--- src/rtl/mips20_pkg.sv ---
// Shared widths, FSM encoding and access/redirect selection helpers for the
// 20-bit MIPS memory-access stage.
package mips20_pkg;

   localparam int DATA_W = 20;

   localparam logic [0:0] ST_IDLE = 1'b0;
   localparam logic [0:0] ST_REQ  = 1'b1;

   typedef enum logic [1:0] {
      ACC_STORE = 2'd0,
      ACC_STW   = 2'd1,
      ACC_LOAD  = 2'd2,
      ACC_JMEM  = 2'd3
   } acc_kind_e;

   // Encoded so that a higher value means a higher redirect priority.
   typedef enum logic [1:0] {
      REDIR_NONE   = 2'd0,
      REDIR_BRANCH = 2'd1,
      REDIR_JUMP   = 2'd2,
      REDIR_JMEM   = 2'd3
   } redir_sel_e;

   // Fields of the EX/MEM bundle still needed once an access is in flight.
   typedef struct packed {
      logic [DATA_W-1:0] write_destination;
      logic [DATA_W-1:0] alu_output;
      logic [DATA_W-1:0] result_shift_jump;
      logic [DATA_W-1:0] result_adder_branch;
      logic              memread;
      logic              regwrite;
      logic              j;
      logic              jmem;
      logic              branch;
      logic              zero_flaf;
   } lat_bundle_t;

   function automatic acc_kind_e acc_kind(input logic jmem, input logic memread,
                                          input logic stw);
      if (jmem)         return ACC_JMEM;
      else if (memread) return ACC_LOAD;
      else if (stw)     return ACC_STW;
      else              return ACC_STORE;
   endfunction

   function automatic redir_sel_e redir_sel(input logic jmem, input logic j,
                                            input logic branch, input logic zero_flaf);
      if (jmem)                     return REDIR_JMEM;
      else if (j)                   return REDIR_JUMP;
      else if (branch && zero_flaf) return REDIR_BRANCH;
      else                          return REDIR_NONE;
   endfunction

endpackage

--- src/rtl/mem_wb_reg.sv ---
// MEM/WB pipeline register. Valid and regwrite are single-cycle per load;
// destination and data hold their last retired value.
module mem_wb_reg
   import mips20_pkg::*;
(
   input  logic              clk,
   input  logic              rst,
   input  logic              load,
   input  logic              in_regwrite,
   input  logic [DATA_W-1:0] in_write_destination,
   input  logic [DATA_W-1:0] in_data,
   output logic              wb_valid,
   output logic              wb_regwrite,
   output logic [DATA_W-1:0] wb_write_destination,
   output logic [DATA_W-1:0] wb_data
);

   logic              valid_q, valid_d;
   logic              regwrite_q, regwrite_d;
   logic [DATA_W-1:0] dest_q, dest_d;
   logic [DATA_W-1:0] data_q, data_d;

   always_comb begin
      valid_d    = load;
      regwrite_d = load & in_regwrite;
      dest_d     = load ? in_write_destination : dest_q;
      data_d     = load ? in_data : data_q;
   end

   always_ff @(posedge clk) begin
      if (rst) begin
         valid_q    <= 1'b0;
         regwrite_q <= 1'b0;
         dest_q     <= '0;
         data_q     <= '0;
      end else begin
         valid_q    <= valid_d;
         regwrite_q <= regwrite_d;
         dest_q     <= dest_d;
         data_q     <= data_d;
      end
   end

   assign wb_valid             = valid_q;
   assign wb_regwrite          = regwrite_q;
   assign wb_write_destination = dest_q;
   assign wb_data              = data_q;

endmodule

--- src/rtl/mem_access_stage.sv ---
// MEM stage of the 20-bit MIPS core: one data-memory access per instruction over
// req/ready, branch/jump/jmem redirect resolution, stall generation and MEM/WB load.
module mem_access_stage
   import mips20_pkg::*;
#(
   parameter int TIMEOUT_CYCLES = 255
) (
   input  logic              clk,
   input  logic              rst,
   input  logic              ex_valid,
   input  logic [DATA_W-1:0] ex_write_destination,
   input  logic              ex_zero_flaf,
   input  logic [DATA_W-1:0] ex_alu_output,
   input  logic [DATA_W-1:0] ex_result_shift_jump,
   input  logic [DATA_W-1:0] ex_result_adder_branch,
   input  logic [DATA_W-1:0] ex_read_data2,
   input  logic [DATA_W-1:0] ex_output_adder_increment_pc,
   input  logic              ex_memwrite,
   input  logic              ex_memread,
   input  logic              ex_branch,
   input  logic              ex_j,
   input  logic              ex_jmem,
   input  logic              ex_stw,
   input  logic              ex_regwrite,
   output logic              stall,
   output logic              dmem_req,
   output logic              dmem_we,
   output logic [DATA_W-1:0] dmem_addr,
   output logic [DATA_W-1:0] dmem_wdata,
   input  logic [DATA_W-1:0] dmem_rdata,
   input  logic              dmem_ready,
   output logic              pc_redirect,
   output logic [DATA_W-1:0] pc_target,
   output logic              wb_valid,
   output logic              wb_regwrite,
   output logic [DATA_W-1:0] wb_write_destination,
   output logic [DATA_W-1:0] wb_data,
   output logic              mem_err
);

   localparam int CNT_W = (TIMEOUT_CYCLES < 2) ? 1 : $clog2(TIMEOUT_CYCLES + 1);
   localparam logic [CNT_W-1:0] CNT_LAST = CNT_W'(TIMEOUT_CYCLES - 1);

   // Handshake: dmem_req rises the cycle after accept and stays high, with
   // we/addr/wdata stable, until the cycle dmem_ready is seen or the timeout fires.
   logic [0:0]        state_q, state_d;
   logic [CNT_W-1:0]  cnt_q, cnt_d;
   lat_bundle_t       lat_q, lat_d;
   logic              req_q, req_d;
   logic              we_q, we_d;
   logic [DATA_W-1:0] addr_q, addr_d;
   logic [DATA_W-1:0] wdata_q, wdata_d;
   logic              redirect_q, redirect_d;
   logic [DATA_W-1:0] target_q, target_d;
   logic              err_q, err_d;

   lat_bundle_t       ex_bundle;
   logic              is_mem;
   logic              timeout_hit;
   acc_kind_e         kind;
   redir_sel_e        rsel;
   logic [DATA_W-1:0] redir_addr;
   logic              retire;
   logic              rt_regwrite;
   logic [DATA_W-1:0] rt_dest;
   logic [DATA_W-1:0] rt_data;

   always_comb begin
      ex_bundle.write_destination   = ex_write_destination;
      ex_bundle.alu_output          = ex_alu_output;
      ex_bundle.result_shift_jump   = ex_result_shift_jump;
      ex_bundle.result_adder_branch = ex_result_adder_branch;
      ex_bundle.memread             = ex_memread;
      ex_bundle.regwrite            = ex_regwrite;
      ex_bundle.j                   = ex_j;
      ex_bundle.jmem                = ex_jmem;
      ex_bundle.branch              = ex_branch;
      ex_bundle.zero_flaf           = ex_zero_flaf;
   end

   assign is_mem      = ex_memread | ex_memwrite | ex_stw | ex_jmem;
   assign kind        = acc_kind(ex_jmem, ex_memread, ex_stw);
   assign timeout_hit = (state_q == ST_REQ) && !dmem_ready && (cnt_q == CNT_LAST);

   always_comb begin
      state_d     = state_q;
      cnt_d       = cnt_q;
      lat_d       = lat_q;
      req_d       = req_q;
      we_d        = we_q;
      addr_d      = addr_q;
      wdata_d     = wdata_q;
      err_d       = 1'b0;
      stall       = 1'b0;
      retire      = 1'b0;
      rt_regwrite = 1'b0;
      rt_dest     = ex_write_destination;
      rt_data     = ex_alu_output;
      rsel        = REDIR_NONE;

      case (state_q)
         ST_IDLE: begin
            if (ex_valid && is_mem) begin
               stall   = 1'b1;
               lat_d   = ex_bundle;
               state_d = ST_REQ;
               cnt_d   = '0;
               req_d   = 1'b1;
               we_d    = (kind == ACC_STW) || (kind == ACC_STORE);
               addr_d  = ex_alu_output;
               wdata_d = (kind == ACC_STW) ? ex_output_adder_increment_pc : ex_read_data2;
            end else if (ex_valid) begin
               retire      = 1'b1;
               rt_regwrite = ex_regwrite;
               rsel        = redir_sel(1'b0, ex_j, ex_branch, ex_zero_flaf);
            end
         end
         ST_REQ: begin
            cnt_d   = cnt_q + CNT_W'(1);
            rt_dest = lat_q.write_destination;
            rt_data = lat_q.alu_output;
            if (dmem_ready) begin
               state_d     = ST_IDLE;
               req_d       = 1'b0;
               retire      = 1'b1;
               rt_regwrite = lat_q.regwrite;
               rt_data     = lat_q.memread ? dmem_rdata : lat_q.alu_output;
               rsel        = redir_sel(lat_q.jmem, lat_q.j, lat_q.branch, lat_q.zero_flaf);
            end else if (timeout_hit) begin
               // The aborted instruction retires too, so EX/MEM must advance
               // here or the same access would simply be issued again.
               state_d = ST_IDLE;
               req_d   = 1'b0;
               retire  = 1'b1;
               err_d   = 1'b1;
            end else begin
               stall = 1'b1;
            end
         end
         default: begin
            state_d = ST_IDLE;
            req_d   = 1'b0;
         end
      endcase
   end

   always_comb begin
      case (rsel)
         REDIR_JMEM:   redir_addr = dmem_rdata;
         REDIR_JUMP:   redir_addr = (state_q == ST_REQ) ? lat_q.result_shift_jump
                                                        : ex_result_shift_jump;
         REDIR_BRANCH: redir_addr = (state_q == ST_REQ) ? lat_q.result_adder_branch
                                                        : ex_result_adder_branch;
         default:      redir_addr = target_q;
      endcase
      redirect_d = retire && (rsel != REDIR_NONE);
      target_d   = redirect_d ? redir_addr : target_q;
   end

   always_ff @(posedge clk) begin
      if (rst) begin
         state_q    <= ST_IDLE;
         cnt_q      <= '0;
         lat_q      <= '0;
         req_q      <= 1'b0;
         we_q       <= 1'b0;
         addr_q     <= '0;
         wdata_q    <= '0;
         redirect_q <= 1'b0;
         target_q   <= '0;
         err_q      <= 1'b0;
      end else begin
         state_q    <= state_d;
         cnt_q      <= cnt_d;
         lat_q      <= lat_d;
         req_q      <= req_d;
         we_q       <= we_d;
         addr_q     <= addr_d;
         wdata_q    <= wdata_d;
         redirect_q <= redirect_d;
         target_q   <= target_d;
         err_q      <= err_d;
      end
   end

   mem_wb_reg u_mem_wb_reg (
      .clk                  (clk),
      .rst                  (rst),
      .load                 (retire),
      .in_regwrite          (rt_regwrite),
      .in_write_destination (rt_dest),
      .in_data              (rt_data),
      .wb_valid             (wb_valid),
      .wb_regwrite          (wb_regwrite),
      .wb_write_destination (wb_write_destination),
      .wb_data              (wb_data)
   );

   assign dmem_req    = req_q;
   assign dmem_we     = we_q;
   assign dmem_addr   = addr_q;
   assign dmem_wdata  = wdata_q;
   assign pc_redirect = redirect_q;
   assign pc_target   = target_q;
   assign mem_err     = err_q;

endmodule
--- config.mk ---
export PLATFORM = ihp-sg13g2
export DESIGN_NAME = mem_access_stage
export DESIGN_NICKNAME = d
export VERILOG_FILES = /design/src/rtl/mips20_pkg.sv /design/src/rtl/mem_wb_reg.sv /design/src/rtl/mem_access_stage.sv
export SDC_FILE = /design/constraint.sdc
export NUM_CORES = 1
export LEC_CHECK = 0
export ABC_AREA = 1
export BUFFER_PORTS_ARGS = -buffer_cell sg13g2_buf_2
export CAP_MARGIN = 20
export CORE_MARGIN = 35
export CORE_UTILIZATION = 49
export DETAILED_ROUTE_END_ITERATION = 10
export PLACE_DENSITY = 0.87
export REMOVE_ABC_BUFFERS = 1
export SLEW_MARGIN = 0
export SYNTH_ARGS = -nofsm -noshare
export SYNTH_HDL_FRONTEND = slang
export SYNTH_SLANG_ARGS = --single-unit
--- constraint.sdc ---
create_clock -name clk -period 0.98 [get_ports clk]
set_input_delay 0.147 -clock clk [delete_from_list [all_inputs] [get_ports clk]]
set_output_delay 0.147 -clock clk [all_outputs]
set_load 0.02 [all_outputs]
==> out/metrics.csv, run 1 <==
metric,value,unit
WS Path Type,reg -> reg,
endpoints failing hold,0,
HPWL after detailed placement,42.2,mm
initial antenna violation count,0,
sequential share of the synthesized area,51.4,%
CTS Buffer Depth,3,
unrepaired setup endpoints after global routing,true,
post-place setup slack,-0.370,ns
Metal3 WL,24.6,mm
post-layout min period,1.36,ns
DRC,0,
"Avg Cell Area, Syn",15.1,sq um
fin crit share,139,%
die span in y,258,um
port bufs,258,
"Reg clk slew, reported paths",0.03,ns
Max Clock Skew,0.0101,ns
Syn Std Cell Area,17200,sq um
pins over their fanout limit,1,
Synth cell types,29,
max_slew headroom,89.2,%
number of synthesis warnings,1,
GP Congestion,0.577,
first-pass GRT wire length,90.2,mm
Die Span X,258,um
number of global-route vias before repair,11338,
post-route ant nets,0,
critical path required time,1.23,ns
Die ar.,66400,sq um
CTS tree,built,
Metal2 Routed Length,32.0,mm
crit start category,flop,
pwr dens,779,nW/um^2
setup ws final,-0.382,ns
outcome,"complete, but fails checks",
Hold Slack,0.0283,ns
maxcap violations,0,
Synth Register Bits,181,
crit end category,flop,
worst-skew pair later-pin latency,0.38,ns
VDD IR max,0.0195,V
DR pass1 iterations,5,
Metal4 WL post-DR,8.29,mm
CP Max Fanout,8,
root buffer selected by CTS,buf_8,
row count,48,
Ports,259,
P_leak,0.694,uW
cell count after synthesis,1145,
largest net degree at the start of global routing,17,
Routed wire per std cell,34.3,um
First DRT Iteration DRCs,1239,
failing checks,"fanout limit, setup timing",
Worst-Margin Slew,0.270,ns
DR vias,11687,
final wirelength,64.9,mm
# Taps,0,
Core Box Area,34000,sq um
Crit path arrival time,1.61,ns
Fillers,1062,
Initial Util,50.8,%
Overall Power,22000,uW
nets,2037,
GRT Total Usage,12.2,%
number of CTS-inserted buffers,49,
n_diodes,0,
fraction of layout cells with a size suffix above 1,32.3,%
pins over their slew limit,0,
Via-to-Cell Ratio,6.17,
CTS sink count,181,
area growth from synthesis to layout,63.9,%
FMAX,0.734,GHz
Max H-tree Level,5,
gr ovfl total,0,
"Setup violations, final",166,
HP Class,in -> reg,
==> state kept, by name (all words and copies together) (netlist names) <==
| name | cells |
|---|---|
| u_mem_wb_reg.wb_valid | 1 |
| pc_redirect | 1 |
| dmem_addr | 20 |
| u_mem_wb_reg.wb_write_destination | 20 |
| mem_err | 1 |
| pc_target | 20 |
| state_q | 1 |
| u_mem_wb_reg.wb_data | 20 |
| dmem_req | 1 |
| u_mem_wb_reg.wb_regwrite | 1 |
| dmem_we | 1 |
| lat_q | 66 |
| dmem_wdata | 20 |
| cnt_q | 8 |
==> stage by stage <==
stage	instances	TNS (ns)	instance area, sq um	util, %
final	1894	-29.82	28300	83.2
after global routing	1894	-41.94	28300	83.2
after CTS	1894	-19.47	27700	81.7
after detailed placement	1700	-41.33	22800	67.1
after global placement	1697	-33.49	22800	67.0
after floorplan	1213	-442.40	17500	-
==> worst paths after layout <==
path                          startpoint                          to  slack, ns  cells after the start
setup / recovery      state_q$_SDFF_PP0_  pc_target[18]$_SDFFE_PP0P_      -0.38                      9
hold / removal          ex_read_data2[8]  dmem_wdata[8]$_SDFFE_PP0P_       0.03                      3
setup reg to reg      state_q$_SDFF_PP0_  pc_target[18]$_SDFFE_PP0P_      -0.38                      9
hold reg to reg   lat_q[71]$_SDFFE_PP0P_      lat_q[71]$_SDFFE_PP0P_       0.30                      2
==> Yosys cell counts <==
library cell  instances  area share (%)
a21o_1               17             1.3
a21oi_1             149             7.8
a21oi_2               1           0.084
a221oi_1              2            0.17
a22oi_1              22             1.4
and3_1                1           0.074
buf_1                70             2.9
buf_2                25             1.3
buf_4                 4            0.34
buf_8                13             1.8
dfrbpq_1            181              51
inv_1                98             3.1
inv_2                 2           0.084
inv_4                 2            0.13
nand2_1              57             2.4
nand2_2               4            0.25
nand2b_1             21             1.1
nand3_1              90             4.7
nand3b_1              1           0.074
nand4_1               1           0.063
nor2_1               78             3.3
nor2_2                2            0.13
nor2b_1             104             5.5
nor2b_2               1           0.074
nor3_1               61             3.2
nor3_2                1           0.095
nor4_1                2            0.13
o21ai_1             134             7.0
tiehi                 1           0.042
==> critical path, cell delays in order, from the launching register on <==
cell and delay [ns]:
dfrbpq_2 0.22, buf_8 0.10, nor3_2 0.20, a21oi_2 0.13
nand2_2 0.07, buf_8 0.10, buf_16 0.09, buf_8 0.07
nand3_1 0.15, a21oi_2 0.11
==> kinds of logic after synthesis <==
logic type             count (synthesis)  share of synthesized area, %
AOI/OAI and AO/OA                    325                          17.8
buffers and inverters                214                          9.68
DFF                                  181                          51.4
other                                  1                        0.0421
and+or+nand+nor                      424                          21.1
==> layout make-up <==
class,count,area (sq um),area share (%)
tie cells,181,1310,4.65
clock inverters,11,59.9,0.212
repair buffers,621,8630,30.5
inverters,102,611,2.16
clock buffers,49,1500,5.32
flip-flops and latches,181,8870,31.4
multi-input cells,749,7270,25.7
==> layout by cell type (no fill, tap or decap), types with 69 or more instances in the layout <==
master         instances
a21oi_1              140
nor2b_1               69
dlygate4sd3_1        105
buf_2                299
nand3_1               90
o21ai_1              134
dfrbpq_1             178
tiehi                181
buf_1                 93
buf_8                101
inv_1                107
==> report_power, final <==
group	total, uW	internal [uW]	switching [uW]
Sequential	10800	10600	203
Combinational	3730	1910	1820
Clock	7410	4880	2530
Total	22000	17400	4560
==> timing repair <==
| item | CTS | global route |
|---|---|---|
| resized for setup | 194 | 64 |
| setup buffers | 30 | 5 |
| hold buffers | 104 | 1 |
| hold endpoints to repair | 104 | 1 |
| pin swaps | 73 | 26 |
| endpoints found under the setup margin | 177 | 173 |
==> metal layers <==
layer | vias to the layer above | track usage (%) | share of wire [%]
Metal2 | 5439 | 31.5 | 49
Metal1 | 5283 | - | -
Metal4 | 21 | 2.70 | 13
Metal5 | - | 0 | 0.16
Metal3 | 944 | 16.4 | 38
No activity file was read; power rests on OpenSTA's default activity.
==> inputs of run 2 (changes only) <==
- SETUP_SLACK_MARGIN: default -> 0.4
==> run 2 against run 1 <==
The run still ends with fanout limit, setup timing unresolved. Die area stayed put. Final cell count is 7.9% higher. Final area rose by 15%. Clock power up 4.0%. Flip-flop and latch count stayed put. Sequential share of layout area down 3.5 points. Critical endpoint is now dmem_req$_SDFFE_PP0P_. Largest cell class is now non-clock buffers. Highest routed layer unchanged.
==> out/metrics.csv, run 2 (synthesis results as in run 1) <==
metric,value,unit
n_diodes,0,
CTS tree,built,
Hold Slack,0.0419,ns
DR vias,14575,
Hold Path Cell Cnt,4,
GRT Total Usage,14.5,%
Via-to-Cell Ratio,7.13,
first-pass GRT wire length,107,mm
area of the multi-input gates,7630,sq um
initial antenna violation count,0,
max_slew headroom,87.2,%
CTS Buffer Depth,3,
Routed wire per std cell,45.7,um
crit end category,flop,
register name with the most flops,lat_q,
"Setup violations, final",180,
post-layout min period,1.48,ns
critical path required time,1.23,ns
Final Non-Filler Cells,2043,
Crit path arrival time,1.74,ns
pins over their fanout limit,1,
max FFs per register,66,
unrepaired setup endpoints after global routing,true,
final instance area,32500,sq um
Die Span X,258,um
row count,48,
final wirelength,93.4,mm
Max Clock Skew,0.0122,ns
maxcap violations,0,
P_leak,0.604,uW
placed instance area,22800,sq um
endpoints failing hold,0,
FMAX,0.674,GHz
crit start category,flop,
DR pass1 iterations,5,
WS Path Type,reg -> reg,
# Taps,0,
post-route ant nets,0,
HP Class,in -> reg,
setup ws final,-0.504,ns
fin crit share,151,%
pwr dens,737,nW/um^2
nets,2186,
GP Congestion,0.577,
Reg area,9070,sq um
Max H-tree Level,5,
Ports,259,
VDD IR max,0.0427,V
post-place setup slack,-0.370,ns
fraction of layout cells with a size suffix above 1,40.3,%
R2R depth,13,
Initial Util,50.8,%
"Reg clk slew, reported paths",0.03,ns
CP Max Fanout,4,
"commonest non-fill, non-tap cells in the layout","211 x buf_1, 207 x buf_8, 195 x buf_2",
Inst Count DP,1700,
Fillers,484,
port bufs,258,
failing checks,"fanout limit, setup timing",
number of global-route vias before repair,12628,
Die ar.,66400,sq um
root buffer selected by CTS,buf_8,
"most common cell after layout, fill and taps aside",buf_1,
largest net degree at the start of global routing,17,
pins over their slew limit,0,
HPWL after detailed placement,42.2,mm
outcome,"complete, but fails checks",
Worst-Margin Slew,0.320,ns
gr ovfl total,0,
die span in y,258,um
First DRT Iteration DRCs,1842,
area growth from synthesis to layout,88.6,%
worst-skew pair later-pin latency,0.39,ns
DRC,0,
Core Box Area,34000,sq um
CTS sink count,181,
number of CTS-inserted buffers,49,
run 2: cell count changes in the layout (fill, tap and decap cells not counted), moves of 28 or more:
cell and change:
buf_1 +118, dfrbpq_2 +108, dfrbpq_1 -108, buf_2 -104
buf_16 +28, buf_8 +106
run 2: area by class of cell:
type / count / area share [%]
multi-input combinational: 749 / 23.5
clock buffer: 49 / 4.62
timing repair buffer: 770 / 37.9
inverter: 102 / 1.89
clock inverter: 11 / 0.184
tie: 181 / 4.04
sequential: 181 / 27.9
run 2: worst max-delay path, stage by stage, from the launching register on:
cell	delay [ns]
dfrbpq_2	0.24
buf_2	0.12
buf_8	0.08
nand3b_1	0.14
buf_1	0.12
nand2_2	0.04
buf_1	0.08
buf_1	0.08
buf_1	0.08
buf_1	0.08
buf_1	0.08
buf_1	0.10
nand2_2	0.05
a21oi_2	0.08
run 2: worst paths after layout:
check | startpoint | to | slack, ns
max | state_q$_SDFF_PP0_ | dmem_req$_SDFFE_PP0P_ | -0.50
min | ex_output_adder_increment_pc[19] | dmem_wdata[19]$_SDFFE_PP0P_ | 0.04
min reg2reg | lat_q[79]$_SDFFE_PP0P_ | lat_q[79]$_SDFFE_PP0P_ | 0.32
max reg2reg | state_q$_SDFF_PP0_ | dmem_req$_SDFFE_PP0P_ | -0.50
run 2: where the power goes:
part           switching, uW  total (uW)  internal [uW]
logic                   2400        5200           2800
clock network           2820        7710           4890
registers                310       11000          10700
total                   5530       24000          18400
run 2: repair_timing:
| item | in CTS | in global routing |
|---|---|---|
| endpoints found under the setup margin | 288 | 288 |
| endpoints found under the hold margin | 105 | 2 |
| pin swaps | 84 | 74 |
| setup buffers | 107 | 70 |
| hold buffers | 104 | 2 |
| resized for setup | 470 | 183 |
run 2: routing by layer:
layer,wire length [um],track usage [%],share of wire (%),up-vias
Metal3,32600,18.7,35,1952
Metal2,40400,36.8,43,6966
Metal4,19800,5.04,21,97
Metal5,716,0.0730,0.77,-
Metal1,-,-,-,5560
run 2: stage by stage:
stage	power, uW	setup TNS [ns]	utilization, %
6_report	24000	-59.58	95.8
5_1_grt	24300	-69.92	95.8
4_1_cts	22400	-31.66	89.7
3_5_place_dp	13500	-41.33	67.1
3_3_place_gp	13500	-33.49	67.0
2_1_floorplan	12000	-442.40	-
==> inputs of run 3 (changes only) <==
- CORE_UTILIZATION: 49 -> 50
- PLACE_DENSITY: 0.87 -> 0.88
- SYNTH_HIERARCHICAL: default -> 1
==> run 3 against run 2 <==
The flow still finishes with violations (fanout limit, setup timing). Sequential share of layout area grew 3.2 points. Utilization shrank 15 points. Critical path type unchanged. Critical endpoint is now pc_target[10]$_SDFFE_PP0P_. Wire length shrank 32%. Die area grew 2.4%. Setup slack gained 0.046 ns. Global-route usage shrank 3.3 points. Combinational power shrank 27%. Synthesized cell count grew 11%. Area after synthesis grew 5.5%. Largest cell class is now sequential cells. Maximum frequency grew 3.2%. Worst hold slack lost 0.015 ns. Clock skew is essentially flat.
==> out/metrics.csv, run 3 <==
metric,value,unit
outcome,"complete, but fails checks",
failing checks,"fanout limit, setup timing",
number of synthesis warnings,4,
pins over their slew limit,0,
FMAX,0.695,GHz
Area contributors post-synth,"dfrbpq_1 49%, a21oi_1 12%, o21ai_1 7.4%",
initial antenna violation count,0,
pins over their fanout limit,1,
number of global-route vias before repair,11248,
DR vias,12138,
Fillers,1193,
Initial Util,51.5,%
Metal3 WL,23.7,mm
HPWL after detailed placement,41.3,mm
"Reg clk slew, reported paths",0.03,ns
worst-skew pair later-pin latency,0.38,ns
nets,2182,
Slowest cell on crit path,dfrbpq_2,
commonest register cell after synthesis,dfrbpq_1,
Metal4 WL post-DR,7.87,mm
Via-to-Cell Ratio,5.95,
final wirelength,63.2,mm
Top Metal Used,Metal5,
first-pass GRT wire length,87.4,mm
max incr delay on CP,0.19,ns
Die ar.,68000,sq um
Crit path arrival time,1.67,ns
post-place setup slack,-0.370,ns
pwr dens,775,nW/um^2
Reg area,8870,sq um
Hold Slack,0.0268,ns
area growth from synthesis to layout,56.8,%
"Setup violations, final",175,
fraction of layout cells with a size suffix above 1,28.2,%
Max Clock Skew,0.0126,ns
VDD IR max,0.0304,V
Synth Register Bits,181,
Overall Power,22100,uW
Synth cell types,29,
unrepaired setup endpoints after global routing,true,
"most common cell after layout, fill and taps aside",buf_2,
cell count after synthesis,1270,
CP Max Fanout,8,
DR pass1 iterations,5,
crit-path cells,inv_2 -> buf_2 -> buf_1 -> buf_4 -> buf_2 -> nand2_1 -> o21ai_1 -> nor2b_2 -> nor2_2 -> a21oi_1,
DRC,0,
post-route ant nets,0,
HP Class,in -> reg,
setup ws final,-0.458,ns
"Avg Cell Area, Syn",14.3,sq um
Worst-Margin Slew,0.266,ns
Routed wire per std cell,31.0,um
post-synth top area cell,dfrbpq_1,
maxcap violations,0,
Syn Std Cell Area,18200,sq um
WS Path Type,reg -> reg,
First DRT Iteration DRCs,1212,
post-layout min period,1.44,ns
CTS Buffer Depth,3,
max FFs per register,66,
Ports,259,
port bufs,258,
crit end category,flop,
register name with the most flops,lat_q,
CTS tree,built,
number of CTS-inserted buffers,49,
area of the multi-input gates,7230,sq um
root buffer selected by CTS,buf_8,
CTS sink count,181,
row count,49,
# Taps,0,
endpoints failing hold,0,
Post-synth top cells,"234 x a21oi_1, 181 x dfrbpq_1, 180 x inv_1",
sequential share of the synthesized area,48.7,%
Yosys top cell area share,48.7,%
max_slew headroom,89.4,%
Worst path most repeated cell,buf_2,
largest net degree at the start of global routing,17,
GRT Total Usage,11.2,%
Max H-tree Level,5,
most frequent cell after synthesis,a21oi_1,
critical path required time,1.21,ns
Die Span X,261,um
crit start category,flop,
P_leak,0.746,uW
n_diodes,0,
gr ovfl total,0,
"commonest non-fill, non-tap cells in the layout","301 x buf_2, 215 x a21oi_1, 188 x inv_1",
fin crit share,147,%
Core Box Area,35300,sq um
GP Congestion,0.573,
Metal2 Routed Length,31.5,mm
die span in y,261,um
run 3: logic make-up (layout without fill, tap and decap cells):
family	Yosys count	count (layout)	share of synthesized area, %
compound gates	409	409	20.7
simple gates	381	381	17.8
buf+inv	297	887	12.7
flops	181	181	48.7
other cells	2	181	0.0798
run 3: routing by layer:
| metal | vias to the layer above | global-route usage (%) |
|---|---|---|
| Metal2 | 5650 | 28.8 |
| Metal3 | 891 | 15.3 |
| Metal1 | 5583 | - |
| Metal5 | - | 0 |
| Metal4 | 14 | 2.48 |
run 3: final cells by class:
type | count | area share (%)
Sequential cell | 181 | 31.1
Timing Repair Buffer | 644 | 29.8
Multi-Input combinational cell | 790 | 25.3
Clock buffer | 49 | 5.27
Tie cell | 181 | 4.60
Inverter | 183 | 3.68
Clock inverter | 11 | 0.210
run 3: worst max-delay path, delay by kind of cell (launching register included):
family,cells,cell delay [ns]
and+or+nand+nor,3,0.36
DFF,1,0.19
AOI/OAI and AO/OA,2,0.22
buffers and inverters,5,0.52
run 3: where the power goes:
part | internal, uW | switching [uW]
sequential | 10700 | 205
combinational | 1880 | 1890
clock | 4880 | 2530
run 3: repair_timing:
action	4_1_cts	5_1_grt
hold buffers	118	4
endpoints found under the setup margin	288	288
pin swaps	22	41
setup buffers	20	15
gates resized for setup	130	58
hold endpoints to repair	119	3
run 3: path summary, 6_finish.rpt:
path / startpoint / endpoint / slack [ns] / depth (start not counted)
min: ex_output_adder_increment_pc[4] / dmem_wdata[4]$_SDFFE_PP0P_ / 0.03 / 4
max: state_q$_SDFF_PP0_ / pc_target[10]$_SDFFE_PP0P_ / -0.46 / 10
min reg2reg: lat_q[13]$_SDFFE_PP0P_ / lat_q[13]$_SDFFE_PP0P_ / 0.29 / 2
max reg2reg: state_q$_SDFF_PP0_ / pc_target[10]$_SDFFE_PP0P_ / -0.46 / 10
run 3: metrics by stage:
step | std cells | TNS (ns) | util, % | area (sq um)
global route | 2039 | -56.79 | 80.8 | 28500
CTS | 2020 | -29.09 | 79.2 | 28000
finish | 2039 | -41.47 | 80.8 | 28500
floorplan | 1335 | -687.84 | - | 18200
detailed placement | 1822 | -45.92 | 66.0 | 23300
global placement | 1822 | -41.54 | 66.0 | 23300
